--- src/rtl/udp_pkt_source.sv ---
// Self-timed UDP payload generator for the transmit side of eth_udp_mii.
// Starts packets periodically or on trig, then answers word requests with FIFO timing.
module udp_pkt_source #(
  parameter int unsigned INTERVAL_CYC  = 25_000_000,
  parameter int unsigned PAYLOAD_BYTES = 64,
  parameter int unsigned TIMEOUT_CYC   = 2_000_000,
  parameter logic [15:0] MAGIC         = 16'hA55A
) (
  input  logic        clk_i,
  input  logic        sys_rst_n,
  input  logic        enable_i,
  input  logic        trig_i,
  input  logic        read_data_req_i,
  input  logic        send_end_i,
  output logic        send_en_o,
  output logic [31:0] send_data_o,
  output logic [15:0] send_data_num_o,
  output logic        busy_o,
  output logic [15:0] pkt_cnt_o,
  output logic        timeout_err_o
);

  localparam int unsigned WORDS = (PAYLOAD_BYTES + 3) / 4;
  localparam logic [15:0] WORDS16 = 16'(WORDS);
  localparam int TMR_W = $clog2(INTERVAL_CYC + 1);
  localparam int TO_W  = $clog2(TIMEOUT_CYC + 1);
  localparam logic [TMR_W-1:0] TMR_LAST = TMR_W'(INTERVAL_CYC - 1);
  localparam logic [TO_W-1:0]  TO_LAST  = TO_W'(TIMEOUT_CYC - 1);

  typedef enum logic [1:0] {IDLE, START, WAIT} state_e;

  state_e            state_q, state_d;
  logic [TMR_W-1:0]  timer_q, timer_d;
  logic [TO_W-1:0]   to_q, to_d;
  logic [15:0]       idx_q, idx_d;
  logic [31:0]       data_q, data_d;
  logic [15:0]       pkt_cnt_q, pkt_cnt_d;
  logic [15:0]       seq_q, seq_d;
  logic              err_q, err_d;
  logic              startReq;
  logic              toHit;

  function automatic logic [31:0] wordAt(input logic [15:0] k, input logic [15:0] s);
    if (k == 16'd0)   return {MAGIC, s};
    if (k < WORDS16)  return {s[7:0], 8'h00, k};
    return 32'h0000_0000;
  endfunction

  assign startReq = trig_i || (enable_i && (timer_q == TMR_LAST));
  // The wait window ends after TIMEOUT_CYC cycles counted from the start pulse.
  assign toHit    = ((to_q + 1'b1) == TO_LAST);

  always_ff @(posedge clk_i or negedge sys_rst_n) begin
    if (!sys_rst_n) state_q <= IDLE;
    else            state_q <= state_d;
  end

  always_comb begin
    state_d = state_q;
    unique case (state_q)
      IDLE:    if (startReq) state_d = START;
      START:   state_d = WAIT;
      WAIT:    if (send_end_i || toHit) state_d = IDLE;
      default: state_d = IDLE;
    endcase
  end

  always_comb begin
    timer_d   = timer_q;
    to_d      = to_q;
    idx_d     = idx_q;
    data_d    = data_q;
    pkt_cnt_d = pkt_cnt_q;
    seq_d     = seq_q;
    err_d     = err_q;
    send_en_o = 1'b0;
    busy_o    = 1'b1;
    // Reads are served in every state so a late engine never stalls.
    if (read_data_req_i) begin
      data_d = wordAt(idx_q, seq_q);
      if (idx_q < WORDS16) idx_d = idx_q + 16'd1;
    end
    unique case (state_q)
      IDLE: begin
        busy_o = 1'b0;
        if (!enable_i)               timer_d = '0;
        else if (timer_q != TMR_LAST) timer_d = timer_q + 1'b1;
      end
      START: begin
        send_en_o = 1'b1;
        idx_d     = '0;
        to_d      = '0;
      end
      WAIT: begin
        to_d = to_q + 1'b1;
        if (send_end_i) begin
          pkt_cnt_d = pkt_cnt_q + 16'd1;
          seq_d     = seq_q + 16'd1;
          timer_d   = '0;
        end else if (toHit) begin
          err_d   = 1'b1;
          timer_d = '0;
        end
      end
      default: busy_o = 1'b0;
    endcase
  end

  always_ff @(posedge clk_i or negedge sys_rst_n) begin
    if (!sys_rst_n) begin
      timer_q   <= '0;
      to_q      <= '0;
      idx_q     <= '0;
      data_q    <= '0;
      pkt_cnt_q <= '0;
      seq_q     <= '0;
      err_q     <= 1'b0;
    end else begin
      timer_q   <= timer_d;
      to_q      <= to_d;
      idx_q     <= idx_d;
      data_q    <= data_d;
      pkt_cnt_q <= pkt_cnt_d;
      seq_q     <= seq_d;
      err_q     <= err_d;
    end
  end

  assign send_data_o     = data_q;
  assign send_data_num_o = 16'(PAYLOAD_BYTES);
  assign pkt_cnt_o       = pkt_cnt_q;
  assign timeout_err_o   = err_q;

endmodule

--- config.mk ---
export PLATFORM = ihp-sg13g2
export DESIGN_NAME = udp_pkt_source
export DESIGN_NICKNAME = d
export VERILOG_FILES = /design/src/rtl/udp_pkt_source.sv
export SDC_FILE = /design/constraint.sdc
export NUM_CORES = 1
export LEC_CHECK = 0
export BUFFER_PORTS_ARGS = -buffer_cell sg13g2_buf_2
export CAP_MARGIN = 10
export CORE_UTILIZATION = 53
export CTS_CLUSTER_DIAMETER = 40
export DETAILED_ROUTE_END_ITERATION = 10
export PLACE_DENSITY = 0.76
export SYNTH_ARGS = -nofsm -noshare
export SYNTH_HDL_FRONTEND = slang
export SYNTH_SLANG_ARGS = --single-unit
--- constraint.sdc ---
create_clock -name clk_i -period 1.51 [get_ports clk_i]
set_input_delay 0.0755 -clock clk_i [delete_from_list [all_inputs] [get_ports clk_i]]
set_output_delay 0.0755 -clock clk_i [all_outputs]
set_load 0.01 [all_outputs]
==> run metrics, run 1 <==
Reg2Reg Launch Point to_q[6]$_DFFE_PN0P_; Setup Skew about 8.6 ps; share of cells above drive strength 1 approximately 16%; core area approximately 0.021 sq mm; Post-Syn Instances 700; initial detailed-routing violation count around 410; port bufs 52; Avg Cell Area, Syn approximately 16 sq um; row cnt 38; Pwr Total ~11 mW; largest net degree at the start of global routing 17; max-cap viol count 0; Critical Path AT roughly 1700 ps; clock root buffer buf_8; peak supply drop between 9000 and 10,000 uV; net switching power ~2.5 mW; Metal3 WL post-DR roughly 9 mm; vias around 5,500; pre-CTS WS -12.6 ps; Clock power frac between 30 and 40%; Worst Hold Class in -> reg; CTS Buf Count 49; crit path launch to_q[6]$_DFFE_PN0P_; Syn. warnings 1; Mapped Area 0.0113 sq mm; hold_sp read_data_req_i; Lkg Pwr roughly 540 nW; sw frac between 20% and 30%; Worst slew margin between 80 and 90%; die width ~180 microns; Internal approximately 9 mW; Achievable Freq ~660 MHz; antenna-violating nets left 0; Worst-path clk slew ~20 ps; vias in the first global route about 5,400; Seq cells post-synth 122; Sink Count 122; max-fanout violation count 1; WS Path Type reg -> reg; Die Ht approximately 180 microns; # IOs between 70 and 80; combinational fraction of design power roughly 15%; Max H-tree Level 5; Crit Path Max Fanout 7; dpl hpwl ~15 mm; # diodes 0; worst-margin pin slew around 280 ps; Nets between 800 and 900; DR vias/cell between 6 and 7; grt ovf 0; Final min period approximately 1500 ps; period utilization between 90% and 100%; crit end category register; Remaining DRCs 0; status finished, violations left; sequential group share of total power between 40 and 50%; wl on Metal2 ~12 mm; Final setup viols 0; CTS tree done; Clock Path Buffers 3; Die Area around 0.033 sq mm; post-synth cell types 35; drt wl/cell between 20 and 30 microns; initial antenna violation count 0; post-synthesis sequential area ratio roughly 53%; # Taps 0; RSZ-0062 raised after global routing yes; fin util between 60% and 70%; Primary FF master, synth dfrbpq_1; WP data required 1740 ps; drt first pass iters 5; starting density of the core between 50% and 60%; Layout area overhead 23.0%; failing checks max-fanout violations; pwr dens 813 mW/mm^2; Hold Violations, Final 0; Max Slew Vio Count 0; first-pass GRT wire length 35.3 mm; Metal4 routed WL roughly 900 microns; critical path startpoint category register; GRT Util Overall 8.98%; detailed-route wire length roughly 22 mm; final setup margin roughly 2.2 ps; routability cong. around 0.53; Clock Latency Late Sink about 360 ps
-- worst max-delay path, stage by stage (launching register included) --
cell	delay (ps)
dfrbpq_2	210
nand3_1	160
nor4_2	200
mux2_2	230
or3_1	170
buf_1	90
a21oi_2	80
buf_8	100
buf_8	80
a22oi_1	60
-- routing by layer --
metal / GRT usage, % / part of all wire, %
Metal3: 12.6 / 42
Metal5: 0 / 0
Metal4: 0 / 4.1
Metal2: 24.7 / 54
-- state kept, by name (all words and copies together) (netlist names) --
register and cells:
idx_q 16, to_q 21, send_data_o 25, state_q 2, pkt_cnt_o 16, timeout_err_o 1, timer_q 25, seq_q 16
-- area by class of cell --
class	count	area, sq um
clock buffer	49	1500
clock inverter	6	32.7
fill	959	6990
inverter	67	367
multi-input combinational	442	4430
sequential	122	5980
tie	20	145
timing repair buffer	160	1440
-- power groups by stage --
stage | clock, mW | sequential [mW] | combinational (mW)
2_1_floorplan | 0 | 5.22 | 0.955
4_1_cts | 4.41 | 5.26 | 1.54
6_report | 4.39 | 5.25 | 1.66
5_1_grt | 4.58 | 5.30 | 1.83
3_3_place_gp | 0 | 5.26 | 1.43
3_5_place_dp | 0 | 5.28 | 1.49
-- layout by cell type (no fill, tap or decap), types with 8 or more instances in the layout --
cell type | synthesis | layout
nor2_1 | 44 | 43
nand4_1 | 22 | 22
and4_1 | 8 | 8
nor4_1 | 16 | 15
xor2_1 | 12 | 12
nand3_1 | 33 | 33
nor2b_1 | 8 | 8
a21oi_2 | 1 | 9
o21ai_1 | 61 | 61
buf_1 | 53 | 90
tielo | 1 | 19
nand2_1 | 55 | 54
buf_8 | 4 | 38
buf_16 | 0 | 17
a21oi_1 | 43 | 35
inv_1 | 67 | 72
buf_2 | 8 | 57
dfrbpq_1 | 122 | 118
xnor2_1 | 25 | 25
and2_1 | 19 | 19
a22oi_1 | 29 | 29
nor3_1 | 26 | 26
-- logic make-up after synthesis --
family / count (synthesis) / share of synthesized area (%)
AOI/OAI and AO/OA: 143 / 12.3
xor gates and xnor gates: 37 / 4.75
buffers and inverters: 134 / 8.36
DFF: 122 / 52.9
muxes: 3 / 0.498
other: 2 / 0.128
and+or+nand+nor: 259 / 21.1
-- stage by stage --
stage                     hold WS (ps)  TNS (ps)  instances  area, sq um
after floorplan                    157         0        718        11400
after global placement             254         0        791        12000
after detailed placement           258     -12.6        791        12000
after CTS                          230     -34.3        857        13700
after global routing               258     -1860        866        13900
final                              270         0        866        13900
-- synthesized netlist by cell type (3+ instances only) --
cell,count,area [sq um]
buf_8,4,94.3
nor2_1,44,319
inv_1,67,365
and3_1,4,50.8
buf_2,8,72.6
or3_1,3,38.1
nor4_1,16,174
nand2b_1,7,63.5
a21o_1,7,88.9
nand2_1,55,399
xor2_1,12,174
a21oi_1,43,390
nor3_1,26,236
and4_1,8,116
a22oi_1,29,315
nor2b_1,8,72.6
nand4_1,22,240
dfrbpq_1,122,5980
nand3_1,33,299
or2_1,5,45.4
nor4_2,4,87.1
buf_1,53,385
xnor2_1,25,363
and2_1,19,172
o21ai_1,61,553
-- what timing repair did --
action                     in CTS  in global routing
pin swaps                       7                 16
hold endpoints to repair       11                  0
setup buffers                   6                 11
setup endpoints to repair      18                 32
hold buffers                    5                  0
gates resized for setup         7                 21
-- final timing paths --
kind	endpoint	slack, ps	cells past startpoint
setup / recovery	timer_q[15]$_DFFE_PN0P_	2	9
hold / removal	send_data_o[26]$_DFFE_PN0P_	270	3
setup reg to reg	timer_q[15]$_DFFE_PN0P_	2	9
hold reg to reg	pkt_cnt_o[15]$_DFFE_PN0P_	290	1
max in group asynchronous	timer_q[20]$_DFFE_PN0P_	650	4
min in group asynchronous	timer_q[9]$_DFFE_PN0P_	320	2
(Power assumes the default switching activity.)
==> inputs of run 2 (changes only) <==
Settings changed: CORE_UTILIZATION 53 to 50, PLACE_DENSITY 0.76 to 0.84.
==> run metrics, run 2 (synthesis gave the netlist of run 1 again) <==
status finished, violations left (unchanged); failing checks max-fanout violations, negative setup slack (was max-fanout violations); register area 0.00598 sq mm (about the same); routability cong. 0.481 (was 0.527); Die Area 0.0344 sq mm (was 0.0328 sq mm); period utilization 107% (was 99.9%); Clock Path Buffers 3 (unchanged); Reg2Reg Depth 8 (was 9); worst-margin pin slew 308 ps (was 278 ps); Worst-path clk slew 20 ps (about the same); # diodes 0 (unchanged); Setup Skew 12.2 ps (was 8.56 ps); Layout Cells excl Fill 874 (was 866); # Taps 0 (unchanged); Max Slew Vio Count 0 (unchanged); Pwr Total 11.4 mW (was 11.3 mW); FF-to-FF End timer_q[22]$_DFFE_PN0P_ (was timer_q[15]$_DFFE_PN0P_); CP max stage cell a221oi_1 (was mux2_2); Lkg Pwr 622 nW (was 543 nW); GRT Util Overall 8.35% (was 8.98%); Die Ht 185 microns (was 181 microns); core area 0.0221 sq mm (was 0.0209 sq mm); drt first pass iters 4 (was 5); Filler cells 1,023 (was 959); peak supply drop 14,400 uV (was 9100 uV); largest net degree at the start of global routing 17 (unchanged); Worst slew margin 87.7% (was 88.9%); Nets 876 (was 868); most used cell, CP buf_2 (was buf_8); CTS Buf Count 49 (unchanged); initial detailed-routing violation count 363 (was 405); vias in the first global route 5,357 (was 5,386); initial antenna violation count 0 (unchanged); die width 185 microns (was 181 microns); final setup margin -101 ps (was 2.20 ps); Clock Latency Late Sink 370 ps (was 360 ps); Crit Path Max Fanout 5 (was 7); RSZ-0062 raised after global routing yes (unchanged); grt ovf 0 (unchanged); CP max stage delay 250 ps (was 230 ps); Layout area overhead 22.9% (was 23.0%); WS Path Type reg -> reg (unchanged); commonest non-fill, non-tap cell in the layout dfrbpq_1 (unchanged); pre-CTS WS -27.8 ps (was -12.6 ps); Hold Violations, Final 0 (unchanged); footprint of the multi-input gates 0.00441 sq mm (was 0.00443 sq mm); Worst Hold Class in -> reg (unchanged); CTS tree done (unchanged); Achievable Freq 621 MHz (was 663 MHz); CP cell instances nand4_1, buf_2, nor4_2, mux2_2, or3_1, buf_2, a221oi_1, o21ai_1 (was nand3_1, nor4_2, mux2_2, or3_1, buf_1, a21oi_2, buf_8, buf_8, a22oi_1); share of cells above drive strength 1 15.2% (was 16.1%); setup_tns -562 ps (was 0 ps); critical path startpoint category register (unchanged); row cnt 39 (was 38); antenna-violating nets left 0 (unchanged); WP data required 1740 ps (about the same); max-cap viol count 0 (unchanged); Remaining DRCs 0 (unchanged); first-pass GRT wire length 33.8 mm (was 35.3 mm); max-fanout violation count 1 (unchanged); port bufs 52 (unchanged); Final setup viols 16 (was 0); Setup crit end timer_q[22]$_DFFE_PN0P_ (was timer_q[15]$_DFFE_PN0P_); vias 5,504 (was 5,497); crit end category register (unchanged); Sink Count 122 (unchanged); flop2flop setup slack -100 ps (was 2 ps); starting density of the core 51.2% (was 54.1%); commonest cells after routing, fill and taps aside dfrbpq_1 (120), buf_1 (99), inv_1 (73) (was dfrbpq_1 (118), buf_1 (90), inv_1 (72)); Final min period 1610 ps (was 1510 ps); Max H-tree Level 5 (unchanged); hold_sp send_end_i (was read_data_req_i); Placed Cells incl. Taps 798 (was 791); pwr dens 818 mW/mm^2 (was 813 mW/mm^2); crit path launch to_q[3]$_DFFE_PN0P_ (was to_q[6]$_DFFE_PN0P_); # IOs 73 (unchanged); Reg2Reg Launch Point to_q[3]$_DFFE_PN0P_ (was to_q[6]$_DFFE_PN0P_); dpl hpwl 14.9 mm (was 15.4 mm); detailed-route wire length 21.7 mm (about the same); clock root buffer buf_8 (unchanged); Critical Path AT 1840 ps (was 1740 ps); drt wl/cell 24.8 microns (was 25.1 microns); DR vias/cell 6.30 (was 6.35)
run 2: routing by layer:
layer	wire, microns	vias up	global-route usage (%)
Metal1	-	2797	-
Metal5	8	-	0
Metal2	11600	2511	21.7
Metal4	1060	2	0.380
Metal3	8980	194	12.3
run 2: worst min-delay path by stage:
stage	end	cells after the start
2_1_floorplan	send_data_o[24]$_DFFE_PN0P_	1
3_3_place_gp	send_data_o[29]$_DFFE_PN0P_	2
3_5_place_dp	send_data_o[24]$_DFFE_PN0P_	2
4_1_cts	state_q[1]$_DFFE_PN0P_	4
5_1_grt	state_q[1]$_DFFE_PN0P_	4
6_report	state_q[1]$_DFFE_PN0P_	4
run 2: stage by stage:
stage / area [sq um] / util [%] / hold slack (ps)
2_1_floorplan: 11400 / - / 157
3_3_place_gp: 12000 / 54.5 / 251
4_1_cts: 13700 / 61.9 / 49.0
5_1_grt: 13900 / 62.9 / 66.0
3_5_place_dp: 12000 / 54.5 / 255
6_report: 13900 / 62.9 / 53.9
run 2: critical path: cells and delay by family (launching register included):
family / cells / cell delay, ps
DFF: 1 / 180
AOI/OAI and AO/OA: 2 / 350
muxes: 1 / 230
and+or+nand+nor: 3 / 470
buffers and inverters: 2 / 250
run 2: what timing repair did:
action | 4_1_cts | 5_1_grt
setup buffers | 6 | 12
endpoints found under the setup margin | 9 | 31
hold buffers | 4 | 0
resized for setup | 1 | 21
endpoints found under the hold margin | 9 | 0
pin swaps | 2 | 9
run 2: area by class of cell:
type,instances,area share (%)
flip-flops and latches,122,43.0
multi-input cells,442,31.7
clock buffers,49,10.8
repair buffers,168,10.5
inverters,67,2.62
tie cells,20,1.04
clock inverters,6,0.235
run 2: report_power, final:
part | switching, mW | internal [mW] | total (mW)
sequential | 0.260 | 4.98 | 5.24
clock | 1.25 | 3.14 | 4.39
combinational | 1.05 | 0.679 | 1.73
==> inputs of run 3 (changes only) <==
Settings changed: REMOVE_ABC_BUFFERS set to 1.
==> run metrics, run 3 (synthesis gave the netlist of run 1 again) <==
flop2flop setup slack -6 ps (was -100 ps); FF-to-FF End timer_q[22]$_DFFE_PN0P_ (unchanged); Max H-tree Level 5 (unchanged); Clock Latency Late Sink 360 ps (was 370 ps); Max Slew Vio Count 0 (unchanged); grt ovf 0 (unchanged); max-fanout violation count 1 (unchanged); first-pass GRT wire length 35.8 mm (was 33.8 mm); period utilization 100% (was 107%); max-cap viol count 0 (unchanged); row cnt 39 (unchanged); final setup margin -5.95 ps (was -101 ps); Layout Cells excl Fill 864 (was 874); clock root buffer buf_8 (unchanged); Sink Count 122 (unchanged); peak supply drop 9980 uV (was 14,400 uV); Worst Hold Class in -> async (was in -> reg); CTS tree done (unchanged); pwr dens 821 mW/mm^2 (was 818 mW/mm^2); commonest cells after routing, fill and taps aside dfrbpq_1 (122), buf_1 (89), inv_1 (72) (was dfrbpq_1 (120), buf_1 (99), inv_1 (73)); Reg2Reg Launch Point to_q[6]$_DFFE_PN0P_ (was to_q[3]$_DFFE_PN0P_); Placed Cells incl. Taps 791 (was 798); Hold Violations, Final 0 (unchanged); # Taps 0 (unchanged); Final setup viols 1 (was 16); largest net degree at the start of global routing 17 (unchanged); GRT Util Overall 8.90% (was 8.35%); Pwr Total 11.3 mW (was 11.4 mW); routability cong. 0.515 (was 0.481); Worst slew margin 89.4% (was 87.7%); port bufs 52 (unchanged); Crit Path Max Fanout 6 (was 5); detailed-route wire length 23.2 mm (was 21.7 mm); starting density of the core 51.2% (unchanged); core area 0.0221 sq mm (unchanged); status finished, violations left (unchanged); fin util 62.5% (was 62.9%); RSZ-0062 raised after global routing yes (unchanged); commonest non-fill, non-tap cell in the layout dfrbpq_1 (unchanged); vias in the first global route 5,346 (was 5,357); initial antenna violation count 0 (unchanged); # diodes 0 (unchanged); Setup Skew 8.26 ps (was 12.2 ps); DR vias/cell 6.52 (was 6.30); share of cells above drive strength 1 15.2% (about the same); Nets 866 (was 876); Worst-path clk slew 20 ps (about the same); Die Area 0.0344 sq mm (unchanged); CTS Buf Count 49 (unchanged); critical path startpoint category register (unchanged); WS Path Type reg -> reg (unchanged); drt wl/cell 26.8 microns (was 24.8 microns); Lkg Pwr 636 nW (was 622 nW); crit path launch to_q[6]$_DFFE_PN0P_ (was to_q[3]$_DFFE_PN0P_); die width 185 microns (unchanged); Reg2Reg Depth 7 (was 8); Layout area overhead 22.1% (was 22.9%); Achievable Freq 660 MHz (was 621 MHz); Remaining DRCs 0 (unchanged); antenna-violating nets left 0 (unchanged); initial detailed-routing violation count 409 (was 363); Die Ht 185 microns (unchanged); vias 5,633 (was 5,504); crit end category register (unchanged); Setup crit end timer_q[22]$_DFFE_PN0P_ (unchanged); drt first pass iters 5 (was 4); WP data required 1750 ps (was 1740 ps); Final min period 1520 ps (was 1610 ps); # IOs 73 (unchanged); Critical Path AT 1750 ps (was 1840 ps); worst-margin pin slew 265 ps (was 308 ps); Clock Path Buffers 3 (unchanged); failing checks max-fanout violations, negative setup slack (unchanged); dpl hpwl 14.8 mm (was 14.9 mm)
-- run 3: through the flow --
step,hold WS (ps),TNS (ps),setup WS [ps],area (sq um)
finish,114,-5.95,-5.95,13800
global route,101,-1190,-94.7,13800
CTS,99.4,0,9.17,13600
detailed placement,258,-125,-21.9,12000
global placement,262,0,43.6,12000
floorplan,157,-11400,-413,10900
-- run 3: worst max-delay path, stage by stage (launching register included) --
cell and delay, ps:
dfrbpq_1 240, nand3_1 160, nor4_2 200, mux2_2 230, or3_1 160, buf_2 100, a221oi_1 210, o21ai_1 80
-- run 3: power breakdown --
part	internal [mW]	total [mW]	switching (mW)
clock	3.14	4.40	1.25
sequential	4.98	5.28	0.299
combinational	0.611	1.65	1.04
-- run 3: metal layers --
layer / routed length (microns) / up-vias / GRT usage (%) / share of wire, %
Metal5: 18 / - / 0 / 0.078
Metal4: 1260 / 6 / 0.340 / 5.4
Metal3: 9650 / 205 / 12.8 / 42
Metal2: 12200 / 2648 / 23.7 / 53
Metal1: - / 2774 / - / -
-- run 3: worst min-delay path by stage --
stage	from	to	slack, ps	cells after the start
after floorplan	read_data_req_i	send_data_o[24]$_DFFE_PN0P_	160	1
after global placement	read_data_req_i	send_data_o[29]$_DFFE_PN0P_	260	2
after detailed placement	read_data_req_i	send_data_o[26]$_DFFE_PN0P_	260	2
after CTS	sys_rst_n	to_q[17]$_DFFE_PN0P_	100	2
after global routing	sys_rst_n	to_q[2]$_DFFE_PN0P_	100	2
final	sys_rst_n	to_q[2]$_DFFE_PN0P_	110	2
-- run 3: cell type report --
cell class / count / area [sq um]
fillers: 983 / 8280
flip-flops and latches: 122 / 5980
multi-input cells: 442 / 4410
clock buffers: 49 / 1500
repair buffers: 158 / 1370
inverters: 67 / 367
tie cells: 20 / 145
clock inverters: 6 / 32.7
-- run 3: repair_timing --
item | in CTS | in global routing
setup buffers | 4 | 10
hold endpoints to repair | 7 | 0
gates resized for setup | 2 | 16
hold buffers | 4 | 0
setup endpoints to repair | 25 | 31
gates cloned | 0 | 0
pin swaps | 4 | 14
